## src/rtl/rv_mem_arbiter.sv

```systemverilog
// rv_mem_arbiter: shares the single-ported text/data RAM between instruction fetch and
// load/store, decoding the memory map and arbitrating round-robin with a one-cycle response.
module rv_mem_arbiter #(
  parameter logic [31:0] TEXT_BEGIN = 32'h00400000,
  parameter int          TEXT_BITS  = 16,
  parameter logic [31:0] DATA_BEGIN = 32'h80000000,
  parameter int          DATA_BITS  = 17
) (
  input  logic                 clock,
  input  logic                 reset,
  input  logic                 i_req,
  input  logic [31:0]          i_addr,
  output logic                 i_gnt,
  output logic                 i_rvalid,
  output logic [31:0]          i_rdata,
  output logic                 i_err,
  input  logic                 d_req,
  input  logic                 d_we,
  input  logic [3:0]           d_be,
  input  logic [31:0]          d_addr,
  input  logic [31:0]          d_wdata,
  output logic                 d_gnt,
  output logic                 d_rvalid,
  output logic [31:0]          d_rdata,
  output logic                 d_err,
  output logic                 mem_en,
  output logic                 mem_sel,
  output logic                 mem_we,
  output logic [3:0]           mem_be,
  output logic [DATA_BITS-3:0] mem_addr,
  output logic [31:0]          mem_wdata,
  input  logic [31:0]          mem_rdata
);

  localparam int AW = DATA_BITS - 2;

  logic [31:0] i_off;
  logic [31:0] d_toff;
  logic [31:0] d_doff;
  logic        i_in_text;
  logic        d_in_text;
  logic        d_in_data;
  logic        i_bad;
  logic        d_bad;
  logic        grant_i;
  logic        grant_d;
  logic        last_data;
  logic        rsp_valid;
  logic        rsp_data;
  logic        rsp_err;
  logic        rsp_write;

  // Unsigned offsets make addresses below a region's base wrap high and fall outside it.
  assign i_off     = i_addr - TEXT_BEGIN;
  assign d_toff    = d_addr - TEXT_BEGIN;
  assign d_doff    = d_addr - DATA_BEGIN;
  assign i_in_text = (i_off >> TEXT_BITS) == 32'd0;
  assign d_in_text = (d_toff >> TEXT_BITS) == 32'd0;
  assign d_in_data = (d_doff >> DATA_BITS) == 32'd0;

  assign i_bad = (i_addr[1:0] != 2'b00) | ~i_in_text;
  assign d_bad = (d_addr[1:0] != 2'b00) | (~d_in_text & ~d_in_data)
               | (d_we & d_in_text) | (d_we & (d_be == 4'b0000));

  // A tie goes to whichever port did not win last time.
  assign grant_i = ~reset & i_req & (~d_req | last_data);
  assign grant_d = ~reset & d_req & ~grant_i;
  assign i_gnt   = grant_i;
  assign d_gnt   = grant_d;

  // Winner drives the RAM; an error grant still takes the slot but leaves the RAM idle.
  always_comb begin
    mem_en    = 1'b0;
    mem_sel   = 1'b0;
    mem_we    = 1'b0;
    mem_be    = 4'b0000;
    mem_addr  = {AW{1'b0}};
    mem_wdata = 32'h0000_0000;
    if (grant_i) begin
      mem_en   = ~i_bad;
      mem_be   = 4'b1111;
      mem_addr = AW'(i_off[TEXT_BITS-1:2]);
    end else if (grant_d) begin
      mem_en    = ~d_bad;
      mem_sel   = ~d_in_text;
      mem_we    = d_we;
      mem_be    = d_be;
      mem_addr  = d_in_text ? AW'(d_toff[TEXT_BITS-1:2]) : d_doff[DATA_BITS-1:2];
      mem_wdata = d_wdata;
    end else begin
      mem_en = 1'b0;
    end
  end

  // Response bookkeeping and last-grant pointer.
  always_ff @(posedge clock) begin
    if (reset) begin
      last_data <= 1'b1;
      rsp_valid <= 1'b0;
      rsp_data  <= 1'b0;
      rsp_err   <= 1'b0;
      rsp_write <= 1'b0;
    end else begin
      rsp_valid <= grant_i | grant_d;
      rsp_data  <= grant_d;
      rsp_err   <= grant_i ? i_bad : d_bad;
      rsp_write <= grant_d & d_we;
      if (grant_i | grant_d) begin
        last_data <= grant_d;
      end
    end
  end

  // Responses are masked during reset so a pending one is dropped.
  assign i_rvalid = rsp_valid & ~rsp_data & ~reset;
  assign d_rvalid = rsp_valid & rsp_data & ~reset;
  assign i_err    = i_rvalid & rsp_err;
  assign d_err    = d_rvalid & rsp_err;
  assign i_rdata  = (i_rvalid & ~rsp_err) ? mem_rdata : 32'h0000_0000;
  assign d_rdata  = (d_rvalid & ~rsp_err & ~rsp_write) ? mem_rdata : 32'h0000_0000;

endmodule

```

## config.mk

```make
export PLATFORM = asap7
export DESIGN_NAME = rv_mem_arbiter
export DESIGN_NICKNAME = d
export VERILOG_FILES = /design/src/rtl/rv_mem_arbiter.sv
export SDC_FILE = /design/constraint.sdc
export NUM_CORES = 1
export LEC_CHECK = 0
export BUFFER_PORTS_ARGS = -buffer_cell BUFx2_ASAP7_75t_R
export CORE_ASPECT_RATIO = 1.25
export CORE_MARGIN = 2
export CORE_UTILIZATION = 30
export CORNER = TC
export DETAILED_ROUTE_END_ITERATION = 8
export PLACE_DENSITY = 0.85
export SYNTH_ARGS = -nofsm -noshare
export SYNTH_HDL_FRONTEND = slang
export SYNTH_SLANG_ARGS = --single-unit
```

## constraint.sdc

```tcl
# times in ps, capacitances in fF
create_clock -name clock -period 740 [get_ports clock]
set_input_delay 185 -clock clock [delete_from_list [all_inputs] [get_ports clock]]
set_output_delay 185 -clock clock [all_outputs]
set_load 10 [all_outputs]
```

Word level (Yosys, flattened, before mapping). Index checks and enable logic that the tools add are counted.

Register bits after elaboration: 5. Bits of input ports: 137. Output and inout bits: 124. Logic and storage cells: 64.

Add/subtract/negate cells: 3. Muxes and demuxes: 16. Bitwise gates (word level): 34. Reductions and logical operators: 6.

Operator list (count): $mux 32 (4); $logic_not 32->1 (3); $sub 32x23->32 const B (2); $mux 15 (3); $sub 32x32->32 const B (1); $and 1x1->1 (17); $not 1->1 (11); $mux 4 (2); $mux 1 (7); $or 1x1->1 (6); $logic_not 4->1 (1); $reduce_bool 2->1 (2).

Logic depth before layout (Yosys ltp). Gate-level depths: netlist (run 1).

Depth in word-level cells: 10. Mapped depth: 6. Depth with buffers taken out: 4.

Least setup slack after synthesis (run 1). Ideal clock, no wire load.

Path type: input port to output port. Start point: in i_req. End point: out mem_addr[11]. Arrival: 363.8 ps. Data required time: 555.0 ps. Path slack: 191.2 ps. Stages: 5. Buffers on the path: 1. Cells stage by stage: INVx1 AO21x1 AND3x1 BUFx2 AO22x1.

Cells in the longest elaborated chain, start to end: 6.

Ends and longest elaborated chain: start, declared (line 11) `input logic i_req,`; $and 1x1->1 (*) (2 in series) (line 66) `assign grant_i = ~reset & i_req & (~d_req | last_data);`; $not 1->1 (line 67) `assign grant_d = ~reset & d_req & ~grant_i;`; $and 1x1->1 (line 67); $mux 15 (line 83) `end else if (grant_d) begin`; $mux 15 (*) (line 79) `if (grant_i) begin`; end, declared (line 30) `output logic [DATA_BITS-3:0] mem_addr,`.

Every way passes the cells marked *; elsewhere a longest branch is shown, timed or not.

Worst setup path after layout (run 1). Ends and elaborated chain as after synthesis.

==> results of run 1 <==
-- state kept, by name, indices dropped and copies added (netlist names) --
signal and flops:
rsp_data 1, rsp_valid 1, rsp_err 1, rsp_write 1, last_data 1
-- cell type report --
| class | count | share of cell area |
|---|---|---|
| Sequential cell | 5 | 0.03828 |
| Multi-Input combinational cell | 153 | 0.3844 |
| Clock buffer | 4 | 0.007657 |
| Timing Repair Buffer | 264 | 0.5069 |
| Inverter | 13 | 0.01531 |
| Tap cell | 62 | 0.04747 |
-- report_power, final --
group / switching (mW) / total [mW] / internal [mW]
registers: 0.000214 / 0.00862 / 0.00840
logic: 0.0317 / 0.0512 / 0.0194
clock network: 0.00305 / 0.00845 / 0.00539
total: 0.0350 / 0.0683 / 0.0332
-- kinds of logic (layout without fill, tap and decap cells) --
kind of cell	after synthesis	count (layout)
buf+inv	32	281
compound gates	28	28
flops	5	5
simple gates	125	125
-- cell usage after synthesis --
library cell and count:
OR2x2 5, NOR2x1 1, INVx1 12, INVx2 1, AO211x2 1, AND2x2 67, OR5x1 2, DFFHQNx1 5
OA21x2 6, NAND2x1 4, AO21x1 2, AOI211x1 1, OR3x1 3, AO33x2 1, OAI21x1 1, BUFx2 14
AND3x1 37, BUFx3 5, OR4x1 6, OA33x2 1, OA211x2 1, AO22x1 14
-- final timing paths --
path                            startpoint            to
worst min-delay path             last_data     last_data
worst min register to register   last_data     last_data
worst max register to register   last_data     rsp_write
worst max-delay path                 i_req  mem_addr[11]
-- layer usage --
layer | vias up | share of wire | GRT usage
M1 | 1144 | - | -
M2 | 1281 | 0.30 | 0.1485
M3 | 353 | 0.35 | 0.1583
M4 | 110 | 0.25 | 0.1240
M5 | 0 | 0.10 | 0.05389
M6 | 0 | 0 | 0
M7 | - | 0 | 0
-- worst register-to-register path: stages (launching register included) --
cell and delay (ps):
DFFHQNx1 60, AO21x1 38, AND3x1 59, BUFx3 59
AND2x2 35
-- stage by stage --
stage                     setup WS, ps  cell area, um^2
final                            105.9            38.08
after global routing             93.47            38.08
after CTS                        108.5            38.08
after detailed placement         106.8            37.79
after global placement           114.3            37.79
after floorplan                  191.2            18.14
==> flow_metrics.py, run 1 <==
metrics = {
    "sta": {
        "drv_slew": 0,
        "fmax_mhz": 1577,
        "finalCritPeriodShare": 0.8569,
        "finClkSkew_ps": 1.356,
        "tightest_slew_ps": 146.6,
        "whs_ps": 75.62,
        "slew_headroom": 0.5419,
        "rsz0062_at_grt": "false",
        "finalHoldViolCount": 0,
        "finalSetupViolCount": 0,
        "period_minus_slack_ps": 634.1,
        "tns_ps": 0,
    },
    "floorplanning": {
        "die_w_um": 10.95,
        "coreArea_um2": 57.40,
        "die_height_um": 12.69,
        "start_util": 0.3160,
        "die_area_um2": 139.0,
        "num_rows": 31,
        "ios": 261,
    },
    "detailed_routing": {
        "first_pass_iters": 4,
        "drt-initial-drc-count": 88,
        "wl_m2_um": 350,
        "dr_wl_m3_um": 409,
        "wl_m4_um": 292,
        "wl_per_cell_um": 2.335,
        "num_vias": 2888,
        "drt-total-wl_mm": 1.170,
        "postRouteAntennaNets": 0,
        "vias_per_cell": 5.764,
        "drc_errors": 0,
    },
    "clocking": {
        "cts_tree": "built",
        "postCtsSetupBuffers": 0,
        "clkLatencyLatePin_ps": 35,
        "path_clk_slew_ps": 11,
        "cts-resized-gates": 0,
        "cts_root_buffer": "BUFx2",
        "cts_buffers": 3,
        "cts_max_path_buffers": 2,
        "cts_sinks": 5,
        "htreeDepth": 1,
        "cts.hold.buffers_added": 0,
    },
    "min_path": {
        "min_path_type": "reg2reg",
        "hold_depth": 2,
    },
    "logic_synthesis": {
        "ys_top_cells_by_area": "AND2x2 32%, AND3x1 18%, AO22x1 10%, DFFHQNx1 8.0%, BUFx2 5.6%",
        "yosysTopAreaCell": "AND2x2",
        "synth_xor_area_frac": 0,
        "synthDistinctLibCells": 22,
        "synthAdderAreaFrac": 0,
        "synth_comb_area_leader": "simple AND/OR/NAND/NOR gates",
        "yosysWarnings": 1,
        "avgSynthCellArea_um2": 0.09546,
        "synth_top_area_frac": 0.3232,
        "syn_nets": 327,
        "synth-seq-cells": 5,
        "syn-cell-area_um2": 18.14,
        "yosys.area_share.simple": 0.6109,
        "ys_seq_area_frac": 0.08039,
        "synth_compound_area_frac": 0.1961,
        "synth_cells": 190,
    },
    "placement": {
        "dp_cells": 497,
        "gp_congestion": 0.6089,
        "place_hpwl_mm": 1.095,
        "portBuffers": 260,
    },
    "grt": {
        "grt_max_degree": 42,
        "grt_pass1_wl_mm": 1.661,
        "grt_overflow_total": 0,
        "grt_pass1_vias": 2876,
        "grt.total_usage": 0.09617,
    },
    "worst_setup_path": {
        "critPathRequiredTime_ps": 555,
        "r2r_cells": 4,
        "start_kind": "primary input",
        "path_max_fanout": 41,
        "crit_path_end_kind": "output port",
        "path_cells": "BUFx2, INVx1, AO21x1, AND3x1, BUFx3, AO22x1, BUFx2",
        "critPathKind": "in2out",
        "r2r_setup_slack_ps": 478,
        "critPathArrivalTime_ps": 449,
        "critical-path-max-stage-delay_ps": 59,
        "cpMostUsedCell": "BUFx2",
        "critPathSlowestCell": "BUFx3",
        "path_delay_family": "buffers and inverters",
        "cp_num_cells": 7,
        "path_buf_inv": 4,
    },
    "finish": {
        "drive_above_1_share": 0.7995,
        "diodes": 0,
        "instances_no_fill": 501,
        "regArea_um2": 1.458,
        "multiInputGateArea_um2": 14.64,
        "final_common_cell": "BUFx2",
        "syn_to_final_growth_pct": 110.0,
        "post-route-util": 0.6634,
        "nNetsFinal": 577,
        "layout_common_cells": "264 x BUFx2, 67 x AND2x2, 37 x AND3x1",
        "num-fill-cells": 343,
    },
    "power_and_ir_drop": {
        "p_per_area_mw_per_mm2": 1792,
        "finalPower_mw": 0.06826,
        "worst_ir_drop_vdd_uv": 387.5,
        "p_leak_nw": 41.86,
    },
    "outcome": {
        "status": "completed",
    },
    "run": {
        "drv_cap": 0,
    },
}
(Power assumes the default switching activity.)
==> run 2: changes to the inputs <==
Settings changed: ABC_AREA from default to 1, PLACE_DENSITY 0.85 to 0.77, SLEW_MARGIN from default to 20.
==> run 2 against run 1 <==
  * Combinational power grew 9.8%
  * Clock skew up 0.56 ps
  * Core utilization is 9.2 points lower
  * Critical endpoint is now mem_en
  * Largest power group unchanged
==> flow_metrics.py, run 2 <==
metrics = {
    "clocking": {
        "cts_sinks": 5,
        "clkLatencyLatePin_ps": 36,
        "htreeDepth": 1,
        "cts_buffers": 3,
        "cts_tree": "built",
        "path_clk_slew_ps": 13,
        "cts-resized-gates": 0,
        "cts.hold.buffers_added": 0,
        "postCtsSetupBuffers": 0,
        "cts_root_buffer": "BUFx2",
        "cts_max_path_buffers": 2,
    },
    "floorplanning": {
        "die_area_um2": 163.6,
        "num_rows": 35,
        "die_w_um": 11.85,
        "coreArea_um2": 73.48,
        "start_util": 0.3143,
        "ios": 261,
        "die_height_um": 13.81,
    },
    "finish": {
        "diodes": 0,
        "instances_no_fill": 532,
        "final_common_cell": "BUFx2",
        "syn_to_final_growth_pct": 81.94,
        "nNetsFinal": 600,
        "post-route-util": 0.5718,
        "drive_above_1_share": 0.6753,
        "layout_common_cells": "264 x BUFx2, 70 x AND3x1, 31 x AND2x4",
        "regArea_um2": 1.458,
        "multiInputGateArea_um2": 18.47,
        "num-fill-cells": 432,
    },
    "logic_synthesis": {
        "synth_cells": 219,
        "synth_top_area_frac": 0.2652,
        "yosysWarnings": 1,
        "synth-seq-cells": 5,
        "yosysMostFrequentCell": "AND3x1",
        "synthTopCellsByCount": "70 x AND3x1, 31 x AND2x4, 23 x NOR2x1",
        "synth-main-ff-cell": "DFFHQNx1",
        "syn_nets": 356,
        "syn-cell-area_um2": 23.10,
        "async_flop_share": 0,
        "synthDistinctLibCells": 26,
        "ys_seq_area_frac": 0.06313,
        "avgSynthCellArea_um2": 0.1055,
        "yosysTopAreaCell": "AND3x1",
        "ys_top_cells_by_area": "AND3x1 27%, AND2x4 20%, NOR2x1 8.7%, AO32x1 7.1%, DFFHQNx1 6.3%",
    },
    "outcome": {
        "status": "completed",
    },
    "worst_setup_path": {
        "r2r-end": "rsp_err",
        "cp-startpoint": "reset",
        "path_max_fanout": 55,
        "critPathArrivalTime_ps": 420,
        "cp-endpoint": "mem_en",
        "reg2reg_from": "last_data",
        "r2r_setup_slack_ps": 504,
        "critPathRequiredTime_ps": 555,
        "critPathKind": "in2out",
        "start_kind": "primary input",
        "crit_path_end_kind": "output port",
        "r2r_cells": 5,
    },
    "detailed_routing": {
        "wl_per_cell_um": 2.295,
        "drc_errors": 0,
        "drt-total-wl_mm": 1.221,
        "vias_per_cell": 5.868,
        "postRouteAntennaNets": 0,
        "drt-initial-drc-count": 87,
        "num_vias": 3122,
        "first_pass_iters": 3,
    },
    "sta": {
        "finClkSkew_ps": 1.914,
        "slew_headroom": 0.2996,
        "finalCritPeriodShare": 0.8178,
        "tightest_slew_ps": 224.1,
        "rsz0062_at_grt": "false",
        "finalSetupViolCount": 0,
        "fmax_mhz": 1653,
        "finalHoldViolCount": 0,
        "period_minus_slack_ps": 605.1,
        "drv_slew": 0,
        "tns_ps": 0,
    },
    "placement": {
        "place_hpwl_mm": 1.105,
        "dp_cells": 528,
        "gp_congestion": 0.5948,
        "portBuffers": 260,
    },
    "power_and_ir_drop": {
        "p_leak_nw": 45.80,
        "worst_ir_drop_vdd_uv": 405.5,
        "p_per_area_mw_per_mm2": 1769,
    },
    "min_path": {
        "min_path_type": "reg2reg",
    },
    "grt": {
        "grt_pass1_vias": 3065,
        "grt_overflow_total": 0,
        "grt_max_degree": 56,
        "grt.total_usage": 0.08287,
        "grt_pass1_wl_mm": 1.721,
    },
    "run": {
        "drv_cap": 0,
    },
}
## run 2: cell count changes in the layout (fill, tap and decap cells not counted), sizes merged, moves of 5 or more
cell and change:
OR4 -5, AO32 +14, AO22 -14, OA21 -5, AND2 -29, NAND2 +6
NOR2 +23, AND3 +35
## run 2: worst min-delay path by stage
stage          cells past startpoint  slack [ps]      start   endpoint
2_1_floorplan                      2          65  last_data  last_data
3_3_place_gp                       2          70  last_data  last_data
3_5_place_dp                       2          69  last_data  last_data
4_1_cts                            2          70  last_data  last_data
5_1_grt                            2          71  last_data  last_data
6_report                           2          69  last_data  last_data
## run 2: cells by family after synthesis
logic type | share of synthesized area
buffers and inverters | 0.1370
AND/OR/NAND/NOR | 0.6667
AO/OA/AOI/OAI | 0.1332
flip-flops | 0.06313
## run 2: per-layer routing
layer,track usage,up-vias,share of wire,wire length [um]
M7,0,-,0,0
M2,0.1321,1410,0.28,342
M1,-,1240,-,-
M6,0,0,0,0
M4,0.1052,132,0.25,309
M3,0.1276,338,0.34,413
M5,0.05740,2,0.13,155
## run 2: cell type report
| type | count | area share |
|---|---|---|
| inverter | 13 | 0.01492 |
| tap | 70 | 0.04858 |
| timing repair buffer | 262 | 0.4552 |
| clock buffer | 4 | 0.006940 |
| multi-input combinational | 178 | 0.4396 |
| sequential | 5 | 0.03470 |
## run 2: metrics by stage
step	hold WS [ps]	cell area, um^2	power (mW)	setup WS, ps
floorplan	65.44	23.09	0.04610	206.3
global placement	69.86	41.73	0.06568	145.7
detailed placement	68.97	41.73	0.06600	140.4
CTS	69.88	42.02	0.07467	140.5
global route	71.29	42.02	0.07659	129.7
finish	69.41	42.02	0.07432	134.9
## run 2: worst max-delay path, cell delays in order
cell     delay (ps)
BUFx2            23
INVx4            15
AND2x2           86
AND2x4           38
INVx2             9
OAI21x1          12
BUFx2            39
## run 2: power breakdown
part	internal (mW)	switching [mW]
logic	0.0202	0.0360
registers	0.00846	0.000925
clock network	0.00540	0.00330
total	0.0341	0.0402
==> run 3: changes to the inputs <==
Clock period 740 ps to 625 ps, I/O delays scaled along.
==> run 3 against run 2 <==
  * Global-route usage about the same
  * Core utilization rose by 0.44 points
  * Worst hold slack improved by 0.46 ps
  * Non-clock buffer count rose by 3
  * Sequential power is 9% higher
  * Critical path depth shrank 1
  * Die area is the same
==> flow_metrics.py, run 3 (same netlist as run 2, synthesis figures left out) <==
metrics = {
    "outcome": {
        "status": "completed",
    },
    "detailed_routing": {
        "postRouteAntennaNets": 0,
        "dr_wl_m3_um": 410,
        "drc_errors": 0,
        "first_pass_iters": 4,
        "wl_m4_um": 329,
        "wl_per_cell_um": 2.286,
        "drt-initial-drc-count": 117,
        "wl_m2_um": 327,
        "num_vias": 3133,
        "drt-total-wl_mm": 1.223,
        "vias_per_cell": 5.856,
    },
    "sta": {
        "tightest_slew_ps": 92.76,
        "finClkSkew_ps": 1.451,
        "finalSetupViolCount": 0,
        "finalHoldViolCount": 0,
        "finalCritPeriodShare": 0.8298,
        "rsz0062_at_grt": "false",
        "period_minus_slack_ps": 518.6,
        "tns_ps": 0,
        "slew_headroom": 0.7101,
        "whs_ps": 69.87,
        "drv_slew": 0,
        "fmax_mhz": 1928,
    },
    "finish": {
        "layout_common_cells": "264 x BUFx2, 70 x AND3x1, 31 x AND2x4",
        "drive_above_1_share": 0.6774,
        "final_common_cell": "BUFx2",
        "num-fill-cells": 415,
        "diodes": 0,
        "syn_to_final_growth_pct": 83.33,
        "nNetsFinal": 603,
    },
    "grt": {
        "grt_max_degree": 44,
        "grt_pass1_vias": 3016,
        "grt_overflow_total": 0,
        "grt.total_usage": 0.08320,
        "grt_pass1_wl_mm": 1.717,
    },
    "clocking": {
        "cts_max_path_buffers": 2,
        "clkLatencyLatePin_ps": 36,
        "cts.hold.buffers_added": 0,
        "cts_root_buffer": "BUFx2",
        "cts_buffers": 3,
        "cts_sinks": 5,
        "path_clk_slew_ps": 12,
        "cts-resized-gates": 0,
        "cts_tree": "built",
        "htreeDepth": 1,
        "postCtsSetupBuffers": 0,
    },
    "floorplanning": {
        "start_util": 0.3143,
        "die_height_um": 13.81,
        "die_area_um2": 163.6,
        "die_w_um": 11.85,
        "num_rows": 35,
        "ios": 261,
        "coreArea_um2": 73.48,
    },
    "worst_setup_path": {
        "reg2reg_from": "last_data",
        "critPathArrivalTime_ps": 362,
        "critPathRequiredTime_ps": 469,
        "crit_path_end_kind": "output port",
        "cp-startpoint": "reset",
        "critPathKind": "in2out",
        "start_kind": "primary input",
        "path_max_fanout": 32,
    },
    "min_path": {
        "min_path_type": "reg2reg",
        "hold_start": "last_data",
    },
    "placement": {
        "gp_congestion": 0.5731,
        "place_hpwl_mm": 1.112,
        "portBuffers": 260,
    },
    "power_and_ir_drop": {
        "p_per_area_mw_per_mm2": 2091,
        "finalPower_mw": 0.08855,
        "worst_ir_drop_vdd_uv": 564.1,
        "p_leak_nw": 46.26,
    },
    "run": {
        "drv_cap": 0,
    },
}
[run 3: final cells by class]
| class | count | area, um^2 | area share |
|---|---|---|---|
| inverters | 13 | 0.6269 | 0.01481 |
| repair buffers | 265 | 19.45 | 0.4594 |
| flip-flops and latches | 5 | 1.458 | 0.03444 |
| well taps | 70 | 2.041 | 0.04821 |
| multi-input cells | 178 | 18.47 | 0.4363 |
| clock buffers | 4 | 0.2916 | 0.006887 |
[run 3: path summary, 6_finish.rpt]
kind              slack (ps)          end  cells after the start
setup / recovery         106  d_rdata[27]                      6
hold / removal            70    last_data                      2
setup reg to reg         425    last_data                      6
hold reg to reg           70    last_data                      2
[run 3: where the power goes]
part           switching [mW]  internal [mW]
sequential           0.000209         0.0100
combinational          0.0437         0.0243
clock                 0.00383        0.00639
[run 3: routing by layer]
layer | track usage | vias to the layer above | part of all wire
M5 | 0.06034 | 0 | 0.13
M6 | 0 | 0 | 0
M3 | 0.1232 | 359 | 0.34
M7 | 0 | - | 0
M2 | 0.1285 | 1403 | 0.27
M1 | - | 1246 | -
M4 | 0.1141 | 125 | 0.27
[run 3: worst max-delay path, cell delays in order]
cell	delay (ps)
BUFx2	23
INVx4	15
AND3x4	30
AND3x4	58
AND2x4	33
BUFx2	37
[run 3: through the flow]
step	util	worst slack, ps	cells	cell area, um^2
after floorplan	-	148.8	219	23.09
after global placement	0.5722	110.0	531	42.05
after detailed placement	0.5722	108.4	531	42.05
after CTS	0.5762	108.0	535	42.34
after global routing	0.5762	99.74	535	42.34
final	0.5762	106.4	535	42.34
